--- src/rtl/vga_fb_scheduler.sv ---
`timescale 1ns/1ps
// Purpose: arbitrates one single-port framebuffer between VGA display reads and a writer port.
// Latency: pixel appears 2 clocks after its CounterX; a granted write strobes 1 clock after grant, wr_ack 1 clock later.
// Backpressure: display reads always win; a writer holds wr_req until the wr_ack pulse.
//
// Ports:
//   clk, rst            pixel clock, async active-high reset
//   CounterX/CounterY   timing generator counts (800 x 521 total)
//   wr_req/wr_x/wr_y/wr_data -> wr_ack (pulse), wr_err (sticky out-of-range)
//   mem_addr/mem_we/mem_wdata -> framebuffer, mem_rdata <- framebuffer (1-cycle read)
//   pixel               registered pixel to the DAC
//
// Build option: define FB_BLANK_WRITE_EN to restrict write grants to lines CounterY >= 480.
module vga_fb_scheduler #(
    parameter int ADDR_W = 15,
    parameter int PIX_W  = 3
) (
    input  logic              clk,
    input  logic              rst,
    input  logic [9:0]        CounterX,
    input  logic [9:0]        CounterY,
    input  logic              wr_req,
    input  logic [7:0]        wr_x,
    input  logic [6:0]        wr_y,
    input  logic [PIX_W-1:0]  wr_data,
    output logic              wr_ack,
    output logic              wr_err,
    output logic [ADDR_W-1:0] mem_addr,
    output logic              mem_we,
    output logic [PIX_W-1:0]  mem_wdata,
    input  logic [PIX_W-1:0]  mem_rdata,
    output logic [PIX_W-1:0]  pixel
);

    localparam logic [9:0] H_LAST   = 10'd799;
    localparam logic [9:0] V_LAST   = 10'd520;
    localparam logic [9:0] H_ACTIVE = 10'd640;
    localparam logic [9:0] V_ACTIVE = 10'd480;

    typedef enum logic [1:0] {
        IDLE    = 2'd0,
        DISP_RD = 2'd1,
        CPU_WR  = 2'd2,
        ACK     = 2'd3
    } state_t;

    state_t state;

    // Outputs are registered, so every decision is made one cycle ahead
    // using the counter values the timing generator will present next.
    logic [9:0] nx;
    logic [9:0] ny;

    always_comb begin
        nx = CounterX + 10'd1;
        ny = CounterY;
        if (CounterX >= H_LAST) begin
            nx = 10'd0;
            ny = (CounterY >= V_LAST) ? 10'd0 : CounterY + 10'd1;
        end
    end

    logic slot_next;
    logic act_cur;
    logic wr_ok;
    logic blank_ok;
    logic [ADDR_W-1:0] disp_addr;
    logic [ADDR_W-1:0] wr_addr;

    assign slot_next = (nx < H_ACTIVE) && (ny < V_ACTIVE) && (nx[1:0] == 2'b00);
    assign act_cur   = (CounterX < H_ACTIVE) && (CounterY < V_ACTIVE);
    assign wr_ok     = (wr_x < 8'd160) && (wr_y < 7'd120);
    assign disp_addr = ADDR_W'(ny[9:2]) * ADDR_W'(160) + ADDR_W'(nx[9:2]);
    assign wr_addr   = ADDR_W'(wr_y) * ADDR_W'(160) + ADDR_W'(wr_x);

`ifdef FB_BLANK_WRITE_EN
    // Tear-free mode: the write itself must land in a vertical-blank line.
    assign blank_ok = (ny >= V_ACTIVE);
`else
    assign blank_ok = 1'b1;
`endif

    always_ff @(posedge clk or posedge rst) begin
        if (rst) begin
            state     <= IDLE;
            mem_we    <= 1'b0;
            mem_addr  <= '0;
            mem_wdata <= '0;
            wr_ack    <= 1'b0;
            wr_err    <= 1'b0;
        end else begin
            mem_we <= 1'b0;
            // The ack follows CPU_WR even if a display slot pre-empts ACK,
            // so the writer is never left waiting.
            wr_ack <= (state == CPU_WR);
            if (slot_next) begin
                state    <= DISP_RD;
                mem_addr <= disp_addr;
            end else begin
                case (state)
                    IDLE: begin
                        // Grants only from IDLE: ACK and DISP_RD both return
                        // here first, so a just-acked request is never re-granted.
                        if (wr_req && blank_ok) begin
                            state <= CPU_WR;
                            if (wr_ok) begin
                                mem_we    <= 1'b1;
                                mem_addr  <= wr_addr;
                                mem_wdata <= wr_data;
                            end else begin
                                wr_err <= 1'b1;
                            end
                        end
                    end
                    CPU_WR:  state <= ACK;
                    default: state <= IDLE;
                endcase
            end
        end
    end

    // Read data returns the cycle after DISP_RD; capture it then and hold
    // for the 4-clock group. Blanking zeroes the pixel on the same 2-clock lag.
    logic rd_pend;
    logic act_d;

    always_ff @(posedge clk or posedge rst) begin
        if (rst) begin
            rd_pend <= 1'b0;
            act_d   <= 1'b0;
            pixel   <= '0;
        end else begin
            rd_pend <= (state == DISP_RD);
            act_d   <= act_cur;
            if (rd_pend) begin
                pixel <= mem_rdata;
            end else if (!act_d) begin
                pixel <= '0;
            end
        end
    end

endmodule

--- config.mk ---
export PLATFORM = ihp-sg13g2
export DESIGN_NAME = vga_fb_scheduler
export DESIGN_NICKNAME = d
export VERILOG_FILES = /design/src/rtl/vga_fb_scheduler.sv
export SDC_FILE = /design/constraint.sdc
export NUM_CORES = 1
export LEC_CHECK = 0
export ABC_CLOCK_PERIOD_IN_PS = 3000
export BUFFER_PORTS_ARGS = -buffer_cell sg13g2_buf_2
export CAP_MARGIN = 20
export CORE_ASPECT_RATIO = 1.4
export CORE_MARGIN = 20
export CORE_UTILIZATION = 60
export CTS_BUF_LIST = sg13g2_buf_8
export CTS_CLUSTER_DIAMETER = 40
export DETAILED_ROUTE_END_ITERATION = 10
export PLACE_DENSITY = 0.84
export RECOVER_POWER = 100
export SLEW_MARGIN = 40
export SYNTH_ARGS = -nofsm -noshare
export SYNTH_HDL_FRONTEND = slang
export SYNTH_SLANG_ARGS = --single-unit
--- constraint.sdc ---
create_clock -name clk -period 3 [get_ports clk]
set_clock_uncertainty 0.1 [all_clocks]
set_input_delay 0.6 -clock clk [delete_from_list [all_inputs] [get_ports clk]]
set_output_delay 0.6 -clock clk [all_outputs]
set_load 0.02 [all_outputs]
==> results of run 1 <==
sequential cells by signal (all words and copies together), names as in the netlist:
signal / count
wr_ack: 1
pixel: 3
rd_pend: 1
mem_wdata: 3
mem_we: 1
mem_addr: 15
state: 2
wr_err: 1
act_d: 1
cells by family (layout without fill, tap and decap cells):
kind of cell	after synthesis	in the layout	share of synthesized area
compound gates	128	128	0.2203
xor+xnor	36	36	0.08552
buf+inv	74	141	0.1283
flops	28	28	0.2245
mux	11	11	0.03266
simple gates	204	204	0.3088
synthesized netlist by cell type, drive strengths merged (10+ instances only):
library cell   n
dfrbpq        28
nand2         41
buf           50
nand4         11
inv           24
mux2          11
nor3          12
nand3         23
nand2b        11
and2          17
o21ai         45
xnor2         30
nor2          41
a221oi        16
a21o          17
a21oi         40
a22oi         10
power groups by stage:
| stage | Clock (mW) | Sequential [mW] | Combinational (mW) |
|---|---|---|---|
| after global placement | 0 | 0.702 | 0.486 |
| after CTS | 0.207 | 0.702 | 0.502 |
| after floorplan | 0 | 0.757 | 0.286 |
| after detailed placement | 0 | 0.706 | 0.499 |
| final | 0.204 | 0.699 | 0.478 |
| after global routing | 0.216 | 0.709 | 0.521 |
metrics by stage:
stage,instance area [um^2],hold WS [ns],power (mW)
after floorplan,6111,0.1393,1.042
after global placement,6399,0.1553,1.188
after detailed placement,6399,0.1545,1.206
after CTS,6517,0.1610,1.412
after global routing,6461,0.1741,1.446
final,6461,0.1616,1.381
layout make-up:
type                    instances  area [um^2]  share of cell area
clock buffers                   5        117.9             0.01825
flip-flops and latches         28         1372              0.2123
multi-input cells             379         3948              0.6111
repair buffers                112        885.4              0.1370
inverters                      24        137.9             0.02134
how the worst min path moves through the flow:
stage,to,depth (start not counted)
final,rd_pend,1
after global routing,rd_pend,1
after CTS,rd_pend,1
after detailed placement,rd_pend,1
after global placement,rd_pend,1
after floorplan,rd_pend,1
routing by layer:
metal | vias up | GRT usage | wire (um) | part of all wire
Metal5 | - | 0 | 0 | 0
Metal2 | 1624 | 0.2557 | 7527 | 0.58
Metal4 | 0 | 0.001157 | 710 | 0.055
Metal3 | 138 | 0.1069 | 4749 | 0.37
Metal1 | 1838 | - | - | -
==> impl_results.md, run 1 <==
- Total congestion overflow: 0
- DRC Markers: 0
- Worst R2R Setup Slack: 1.65 ns
- PnR worst setup slack: 0.3201 ns
- Req. time, crit path: 2.92 ns
- Filler instances: 554
- GRT Total Usage: 0.08633
- Post-synthesis sequential area ratio: 0.2245
- Rel. slew slack: 0.8229
- Final setup viols: 0
- CP max-delay cell: a221oi_1
- Synth area leader: dfrbpq_1
- Hold Startpoint: state[1]
- WP depth: 10
- Highest clock rate: between 300 and 400 MHz
- Initial antenna violation count: 0
- Largest fanout on the critical path: 7
- Placement Setup Slack: 0.2532 ns
- CP arrival: 2.60 ns
- Gpl congestion: approximately 0.5
- Max-fanout violation count: 0
- Cell Int Power: 0.9711 mW
- Fin crit period: 2.680 ns
- Max IR drop VDD: between 0.0008 and 0.0009 V
- Area growth from synthesis to layout: 5.730%
- Final wirelength: approximately 13,000 um
- Most frequent cells in the layout: buf_1, o21ai_1, nor2_1
- PortBufs: between 60 and 70
- Core Footprint: a little under 10,000 um^2
- Switch share: 0.2968
- # rows: 30
- N_diodes: 0
- WL/cell: 23.70 um
- Crit-path cells: buf_2 -> nand4_1 -> a221oi_1 -> buf_1 -> nand3_1 -> a21oi_2 -> a221oi_1 -> buf_1 -> nor2_1 -> mux2_1
- Placed Instances: 543
- Worst skew pair latency: ~0.14 ns
- Vias in the first global route: 3,262
- Largest delay share family, worst path: compound AO/OA/AOI/OAI gates
- Dpl hpwl: 10,980 um
- # hold bufs at CTS: 0
- FF-to-FF path depth: 8
- Worst hold path class: register to register
- Largest incremental delay on the critical path: ~0.4 ns
- Io pins: 68
- Syn_nets: between 500 and 600
- Chip Width: 125.3 um
- R2r endpoint: mem_addr[14]
- Finished Core Util: 0.6706
- Synth Flop Type: dfrbpq_1
- Crit path buffers/inverters: 3
- ANT nets after route: 0
- YS warnings: 1
- Yosys cell types: 39
- TritonCTS Buffers: 5
- Final Non-Filler Cells: about 550
- Clk buf depth: 2
- Post-CTS sizing: 0
- RSZ-0062 raised after global routing: no
- Cells after synthesis: approximately 480
- P per Cell Area: 213.8 nW/um^2
- Worst Tran Pin Value: approximately 0.44 ns
- Tapcells: 0
- Buffer count from post-CTS setup fixing: 0
- CP Class: input port to register
- Total of max-cap violations: 0
- Mapped Avg Cell Area: 12.70 um^2
- Run status: complete, no violations
- CP Launch Type: input port
- Part of the power in the clock network: 0.148
- Htree depth: 2
- Slew Viols, Final: 0
- 1st-iter DRT viols: 247
- Synth area leaders: dfrbpq_1, xnor2_1, o21ai_1, a21oi_1, nor2_1
- Worst r2r src: state[0]
- Synth top area share: 0.2245
- Pleak: 219.9 nW
- Nets: 594
- Share of cells above drive strength 1: 0.1058
- Initial Util: 0.6343
- Fin. Hold Viols: 0
- Flop pwr share: 0.506
- Root buffer cell: buf_8
- Total die area: 19,970 um^2
- First-pass GRT wire length: roughly 21,000 um
- Pin count of the biggest net entering global routing: 9
- Clock-pin transition on the worst setup and hold timing paths: 0.03 ns
- Vias/cell: 6.569
- Die height: 159.4 um
- Synthesized area: slightly above 6000 um^2
- DR pass1 iterations: 4
- Sw Pwr: 0.4100 mW
- Capture point of the critical path: mem_wdata[2]
- Vias: between 3,000 and 4,000
- Commonest non-fill, non-tap cell in the layout: buf_1
- CTS tree: done
- CTS Sinks: 28
- Synthesized flop and latch total: 28
- Final setup TNS: 0 ns
- Period utilisation layout: 0.8933
- CP Capture Type: register
- Crit. Startpoint: CounterX[3]
- Combinational share of power: 0.346
(Power assumes the default switching activity.)
==> run 2, diff against run 1 <==
--- a/config.mk
+++ b/config.mk
@@ -14,7 +14,7 @@
 export CTS_BUF_LIST = sg13g2_buf_8
 export CTS_CLUSTER_DIAMETER = 40
 export DETAILED_ROUTE_END_ITERATION = 10
-export PLACE_DENSITY = 0.84
+export PLACE_DENSITY = 0.88
 export RECOVER_POWER = 100
 export SLEW_MARGIN = 40
 export SYNTH_ARGS = -nofsm -noshare
==> impl_results.md, run 2 (synthesized netlist as in run 1, its figures left out) <==
- CP max-delay cell: a221oi_1 (unchanged)
- P per Cell Area: 213.2 nW/um^2 (was 213.8 nW/um^2)
- Rel. slew slack: 0.7960 (was 0.8229)
- Run status: complete, no violations (unchanged)
- Vias in the first global route: 3,363 (was 3,262)
- Worst R2R Setup Slack: 1.50 ns (was 1.65 ns)
- Overall Power: 1.380 mW (was 1.381 mW)
- WP depth: 10 (unchanged)
- GRT Total Usage: 0.08728 (was 0.08633)
- Cell Int Power: 0.9719 mW (was 0.9711 mW)
- Root buffer cell: buf_8 (unchanged)
- Share of cells above drive strength 1: 0.1093 (was 0.1058)
- Fin crit period: 2.740 ns (was 2.680 ns)
- Post-CTS sizing: 0 (unchanged)
- First-pass GRT wire length: 20,630 um (was 20,580 um)
- Worst Tran Pin Value: 0.5116 ns (was 0.4441 ns)
- DRC Markers: 0 (unchanged)
- WL/cell: 23.49 um (was 23.70 um)
- ANT nets after route: 0 (unchanged)
- Largest delay share family, worst path: compound AO/OA/AOI/OAI gates (unchanged)
- Largest regs: mem_addr: 15 flops, mem_wdata: 3 flops, pixel: 3 flops (unchanged)
- Req. time, crit path: 2.93 ns (was 2.92 ns)
- Part of the power in the clock network: 0.150 (was 0.148)
- Max reg flops: 15 (unchanged)
- Vias: 3,622 (was 3,600)
- Switch share: 0.2957 (was 0.2968)
- Worst hold path class: register to register (unchanged)
- Final setup viols: 0 (unchanged)
- Final setup TNS: 0 ns (unchanged)
- Crit-path cells: buf_1 -> nand4_1 -> a221oi_1 -> buf_1 -> nand2_1 -> a221oi_1 -> xor2_1 -> or3_2 -> or4_1 -> nand4_1 (was buf_2 -> nand4_1 -> a221oi_1 -> buf_1 -> nand3_1 -> a21oi_2 -> a221oi_1 -> buf_1 -> nor2_1 -> mux2_1)
- Filler instances: 538 (was 554)
- Total congestion overflow: 0 (unchanged)
- Worst skew pair latency: 0.14 ns (about the same)
- # hold bufs at CTS: 0 (unchanged)
- Slew Viols, Final: 0 (unchanged)
- Chip Width: 125.3 um (unchanged)
- TritonCTS Buffers: 5 (unchanged)
- CP Launch Type: input port (unchanged)
- Crit path buffers/inverters: 2 (was 3)
- Period utilisation layout: 0.9132 (was 0.8933)
- Pleak: 224.1 nW (was 219.9 nW)
- # rows: 30 (unchanged)
- Dpl hpwl: 10,700 um (was 10,980 um)
- Fin. Hold Viols: 0 (unchanged)
- Initial antenna violation count: 0 (unchanged)
- Pin count of the biggest net entering global routing: 9 (unchanged)
- FF-to-FF path depth: 7 (was 8)
- Clk buf depth: 2 (unchanged)
- CP arrival: 2.67 ns (was 2.60 ns)
- Largest fanout on the critical path: 8 (was 7)
- Io pins: 68 (unchanged)
- Highest clock rate: 365.0 MHz (was 373.2 MHz)
- Max IR drop VDD: 0.002241 V (was 0.0008268 V)
- Buffer count from post-CTS setup fixing: 0 (unchanged)
- 1st-iter DRT viols: 275 (was 247)
- Sw Pwr: 0.4082 mW (was 0.4100 mW)
- Clock-pin transition on the worst setup and hold timing paths: 0.03 ns (about the same)
- CP Capture Type: register (unchanged)
- CTS Sinks: 28 (unchanged)
- Htree depth: 2 (unchanged)
- N_diodes: 0 (unchanged)
- Combinational share of power: 0.346 (about the same)
- RSZ-0062 raised after global routing: no (unchanged)
- Initial Util: 0.6343 (unchanged)
- Placed Instances: 544 (was 543)
- Core Footprint: 9634 um^2 (unchanged)
- Total die area: 19,970 um^2 (unchanged)
- Commonest non-fill, non-tap cell in the layout: buf_1 (unchanged)
- Gpl congestion: 0.5272 (was 0.5118)
- Total of max-cap violations: 0 (unchanged)
- Die height: 159.4 um (unchanged)
- Vias/cell: 6.597 (was 6.569)
- Most frequent cells in the layout: buf_1, o21ai_1, buf_2 (was buf_1, o21ai_1, nor2_1)
- Flop pwr share: 0.505 (was 0.506)
- Max-fanout violation count: 0 (unchanged)
- Hold Path Depth: 1 (unchanged)
- Area growth from synthesis to layout: 5.938% (was 5.730%)
- CP Class: input port to register (unchanged)
- Largest incremental delay on the critical path: 0.48 ns (was 0.40 ns)
- Largest Register: mem_addr (unchanged)
- Nets: 595 (was 594)
- PortBufs: 67 (unchanged)
- CTS tree: done (unchanged)
- Final Non-Filler Cells: 549 (was 548)
- Tapcells: 0 (unchanged)
- Final wirelength: 12,900 um (was 12,990 um)
- DR pass1 iterations: 4 (unchanged)
==> run 2: cell types whose count changed in the layout (fill, tap and decap cells not counted), sizes merged <==
cell and delta:
buf +1
==> run 2: metrics by stage <==
step | utilization | area (um^2) | hold slack, ns | worst slack [ns]
floorplan | - | 6111 | 0.1393 | 0.6953
global placement | 0.6650 | 6407 | 0.1537 | 0.2831
detailed placement | 0.6650 | 6407 | 0.1539 | 0.1679
CTS | 0.6772 | 6525 | 0.1630 | 0.3132
global route | 0.6719 | 6474 | 0.1726 | 0.07138
finish | 0.6719 | 6474 | 0.1632 | 0.2604
==> run 2: path summary, 6_finish.rpt <==
| check | start | to |
|---|---|---|
| worst min-delay path | state[1] | rd_pend |
| max in group asynchronous | rst | mem_addr[7] |
| worst min register to register | state[1] | rd_pend |
| worst max-delay path | CounterX[2] | mem_addr[12] |
| min in group asynchronous | rst | mem_addr[3] |
| worst max register to register | state[0] | mem_addr[7] |
==> run 2: power by group through the flow <==
stage | Clock, mW | Sequential [mW] | Combinational, mW
detailed placement | 0 | 0.702 | 0.498
CTS | 0.211 | 0.699 | 0.501
floorplan | 0 | 0.757 | 0.286
global route | 0.224 | 0.706 | 0.522
finish | 0.207 | 0.696 | 0.477
global placement | 0 | 0.701 | 0.483
==> run 2: layer usage <==
metal | track usage | wire length [um]
Metal5 | 0 | 23
Metal2 | 0.2524 | 7165
Metal4 | 0.003702 | 942
Metal3 | 0.1108 | 4767
==> run 2: final cells by class <==
class                           count  area, um^2  share of cell area
Multi-Input combinational cell    379        3952              0.6104
Sequential cell                    28        1372              0.2119
Timing Repair Buffer              113       894.5              0.1382
Inverter                           24       137.9             0.02130
Clock buffer                        5       117.9             0.01822
==> run 2: worst reg2reg max path, stage delays in order, from the launching register on <==
cell	delay (ns)
dfrbpq_1	0.20
nor3_1	0.17
nand2b_1	0.28
buf_1	0.21
buf_1	0.16
o21ai_1	0.14
nand2_1	0.08
o21ai_1	0.04
==> run 3, diff against run 2 <==
--- a/config.mk
+++ b/config.mk
@@ -5,7 +5,7 @@
 export SDC_FILE = /design/constraint.sdc
 export NUM_CORES = 1
 export LEC_CHECK = 0
-export ABC_CLOCK_PERIOD_IN_PS = 3000
+export ABC_CLOCK_PERIOD_IN_PS = 2800
 export BUFFER_PORTS_ARGS = -buffer_cell sg13g2_buf_2
 export CAP_MARGIN = 20
 export CORE_ASPECT_RATIO = 1.4
==> constraint.sdc (replaced) <==
create_clock -name clk -period 2.8 [get_ports clk]
set_clock_uncertainty 0.1 [all_clocks]
set_input_delay 0.56 -clock clk [delete_from_list [all_inputs] [get_ports clk]]
set_output_delay 0.56 -clock clk [all_outputs]
set_load 0.02 [all_outputs]
==> impl_results.md, run 3 (synthesized netlist as in run 1, its figures left out) <==
- Placed Instances: 544 (unchanged)
- GRT Metal2 Usage: 0.2390 (was 0.2524)
- Io pins: 68 (unchanged)
- Crit. Startpoint: CounterX[9] (was CounterX[2])
- Gpl congestion: 0.5230 (was 0.5272)
- Chip Width: 125.3 um (unchanged)
- Most frequent cells in the layout: buf_1, o21ai_1, buf_2 (unchanged)
- Post-CTS sizing: 0 (unchanged)
- WL/cell: 22.70 um (was 23.49 um)
- DR pass1 iterations: 5 (was 4)
- # hold bufs at CTS: 0 (unchanged)
- N_diodes: 0 (unchanged)
- Vias: 3,575 (was 3,622)
- Max reg flops: 15 (unchanged)
- Root buffer cell: buf_8 (unchanged)
- Max-fanout violation count: 0 (unchanged)
- Worst r2r src: state[0] (unchanged)
- CP max-delay cell: a221oi_1 (unchanged)
- CP Capture Type: register (unchanged)
- 1st-iter DRT viols: 290 (was 275)
- Total of max-cap violations: 0 (unchanged)
- Period utilisation layout: 0.9232
- Largest regs: mem_addr: 15 flops, mem_wdata: 3 flops, pixel: 3 flops (unchanged)
- Final setup viols: 0 (unchanged)
- # rows: 30 (unchanged)
- DRC Markers: 0 (unchanged)
- DR WL Metal4: 743 um (was 942 um)
- Max IR drop VDD: 0.004410 V (was 0.002241 V)
- PortBufs: 67 (unchanged)
- Metal4 GRT Util: 0.004396 (was 0.003702)
- PnR worst setup slack: 0.2150 ns (was 0.2604 ns)
- Htree depth: 2 (unchanged)
- Largest Register: mem_addr (unchanged)
- Gr busiest metal: Metal2 (unchanged)
- Largest delay share family, worst path: compound AO/OA/AOI/OAI gates (unchanged)
- Wl on Metal2: 7002 um (was 7165 um)
- Initial antenna violation count: 0 (unchanged)
- Clk buf depth: 2 (unchanged)
- Commonest non-fill, non-tap cell in the layout: buf_1 (unchanged)
- Final wirelength: 12,460 um (was 12,900 um)
- Largest incremental delay on the critical path: 0.35 ns (was 0.48 ns)
- Worst skew pair latency: 0.14 ns (about the same)
- Worst Tran Pin Value: 0.4485 ns (was 0.5116 ns)
- Total congestion overflow: 0 (unchanged)
- CP Class: input port to register (unchanged)
- Total die area: 19,970 um^2 (unchanged)
- Clock-pin transition on the worst setup and hold timing paths: 0.03 ns (about the same)
- Capture point of the critical path: mem_addr[12] (unchanged)
- CTS tree: done (unchanged)
- Initial Util: 0.6343 (unchanged)
- Fin. Hold Viols: 0 (unchanged)
- Dpl hpwl: 10,450 um (was 10,700 um)
- Slew Viols, Final: 0 (unchanged)
- Final Non-Filler Cells: 549 (unchanged)
- P per Cell Area: 228.3 nW/um^2 (was 213.2 nW/um^2)
- Share of cells above drive strength 1: 0.1111 (was 0.1093)
- Largest fanout on the critical path: 7 (was 8)
- Pleak: 223.0 nW (was 224.1 nW)
- Nets: 595 (unchanged)
- RSZ-0062 raised after global routing: no (unchanged)
- Overall Power: 1.479 mW (was 1.380 mW)
- Crit path buffers/inverters: 2 (unchanged)
- Highest clock rate: roughly 390 MHz
- Req. time, crit path: 2.72 ns (was 2.93 ns)
- CP Launch Type: input port (unchanged)
- CTS Sinks: 28 (unchanged)
- Die height: 159.4 um (unchanged)
- Worst hold path class: register to register (unchanged)
- Filler instances: 541 (was 538)
- Smallest hold slack: 0.1662 ns (was 0.1632 ns)
- FF-to-FF path depth: 8 (was 7)
- First-pass GRT wire length: 20,080 um (was 20,630 um)
- Pin count of the biggest net entering global routing: 9 (unchanged)
- TritonCTS Buffers: 5 (unchanged)
- Core Footprint: 9634 um^2 (unchanged)
- Area growth from synthesis to layout: 5.998% (was 5.938%)
- WP depth: 10 (unchanged)
- Worst R2R Setup Slack: 1.36 ns (was 1.50 ns)
- GR Util Metal3: 0.1095 (was 0.1108)
- Buffer count from post-CTS setup fixing: 0 (unchanged)
- Hold Startpoint: state[1] (unchanged)
- Run status: complete, no violations (unchanged)
- Rel. slew slack: 0.8211 (was 0.7960)
- Vias in the first global route: 3,369 (was 3,363)
- CP arrival: 2.51 ns (was 2.67 ns)
- Fin crit period: 2.585 ns
- Crit-path cells: buf_2 -> nand4_1 -> a221oi_1 -> buf_1 -> a21oi_1 -> a221oi_1 -> xor2_1 -> or3_2 -> or4_1 -> nand4_1 (was buf_1 -> nand4_1 -> a221oi_1 -> buf_1 -> nand2_1 -> a221oi_1 -> xor2_1 -> or3_2 -> or4_1 -> nand4_1)
- Vias/cell: 6.512 (was 6.597)
- GRT Total Usage: 0.08416 (was 0.08728)
- R2r endpoint: mem_addr[14] (was mem_addr[7])
- Final setup TNS: 0 ns (unchanged)
- ANT nets after route: 0 (unchanged)
- Placement Setup Slack: 0.1063 ns (was 0.1679 ns)
- WL Metal3: 4716 um (was 4767 um)
- Tapcells: 0 (unchanged)
run 3: cell types whose count changed in the layout (fill, tap and decap cells not counted):
cell,delta
nand2_1,-1
nand2_2,+1
run 3: cell type report:
cell class,count,area [um^2],share of cell area
multi-input cells,379,3955,0.6106
flip-flops and latches,28,1372,0.2118
repair buffers,113,894.5,0.1381
inverters,24,137.9,0.02129
clock buffers,5,117.9,0.01821
run 3: worst min path at each step:
stage	end	slack [ns]	cells after the start
6_report	rd_pend	0.17	1
5_1_grt	rd_pend	0.18	1
4_1_cts	rd_pend	0.16	1
3_5_place_dp	rd_pend	0.16	1
3_3_place_gp	rd_pend	0.15	1
2_1_floorplan	rd_pend	0.14	1
run 3: report_power, final:
group          internal (mW)  switching, mW
registers              0.707         0.0418
logic                  0.202          0.307
clock network          0.132         0.0880
run 3: layer usage:
layer / share of wire / vias up
Metal5: 0 / -
Metal4: 0.060 / 0
Metal3: 0.38 / 134
Metal2: 0.56 / 1606
Metal1: - / 1835
run 3: through the flow:
step | utilization | area, um^2
after floorplan | - | 6111
after global placement | 0.6653 | 6410
after detailed placement | 0.6653 | 6410
after CTS | 0.6776 | 6528
after global routing | 0.6723 | 6477
final | 0.6723 | 6477
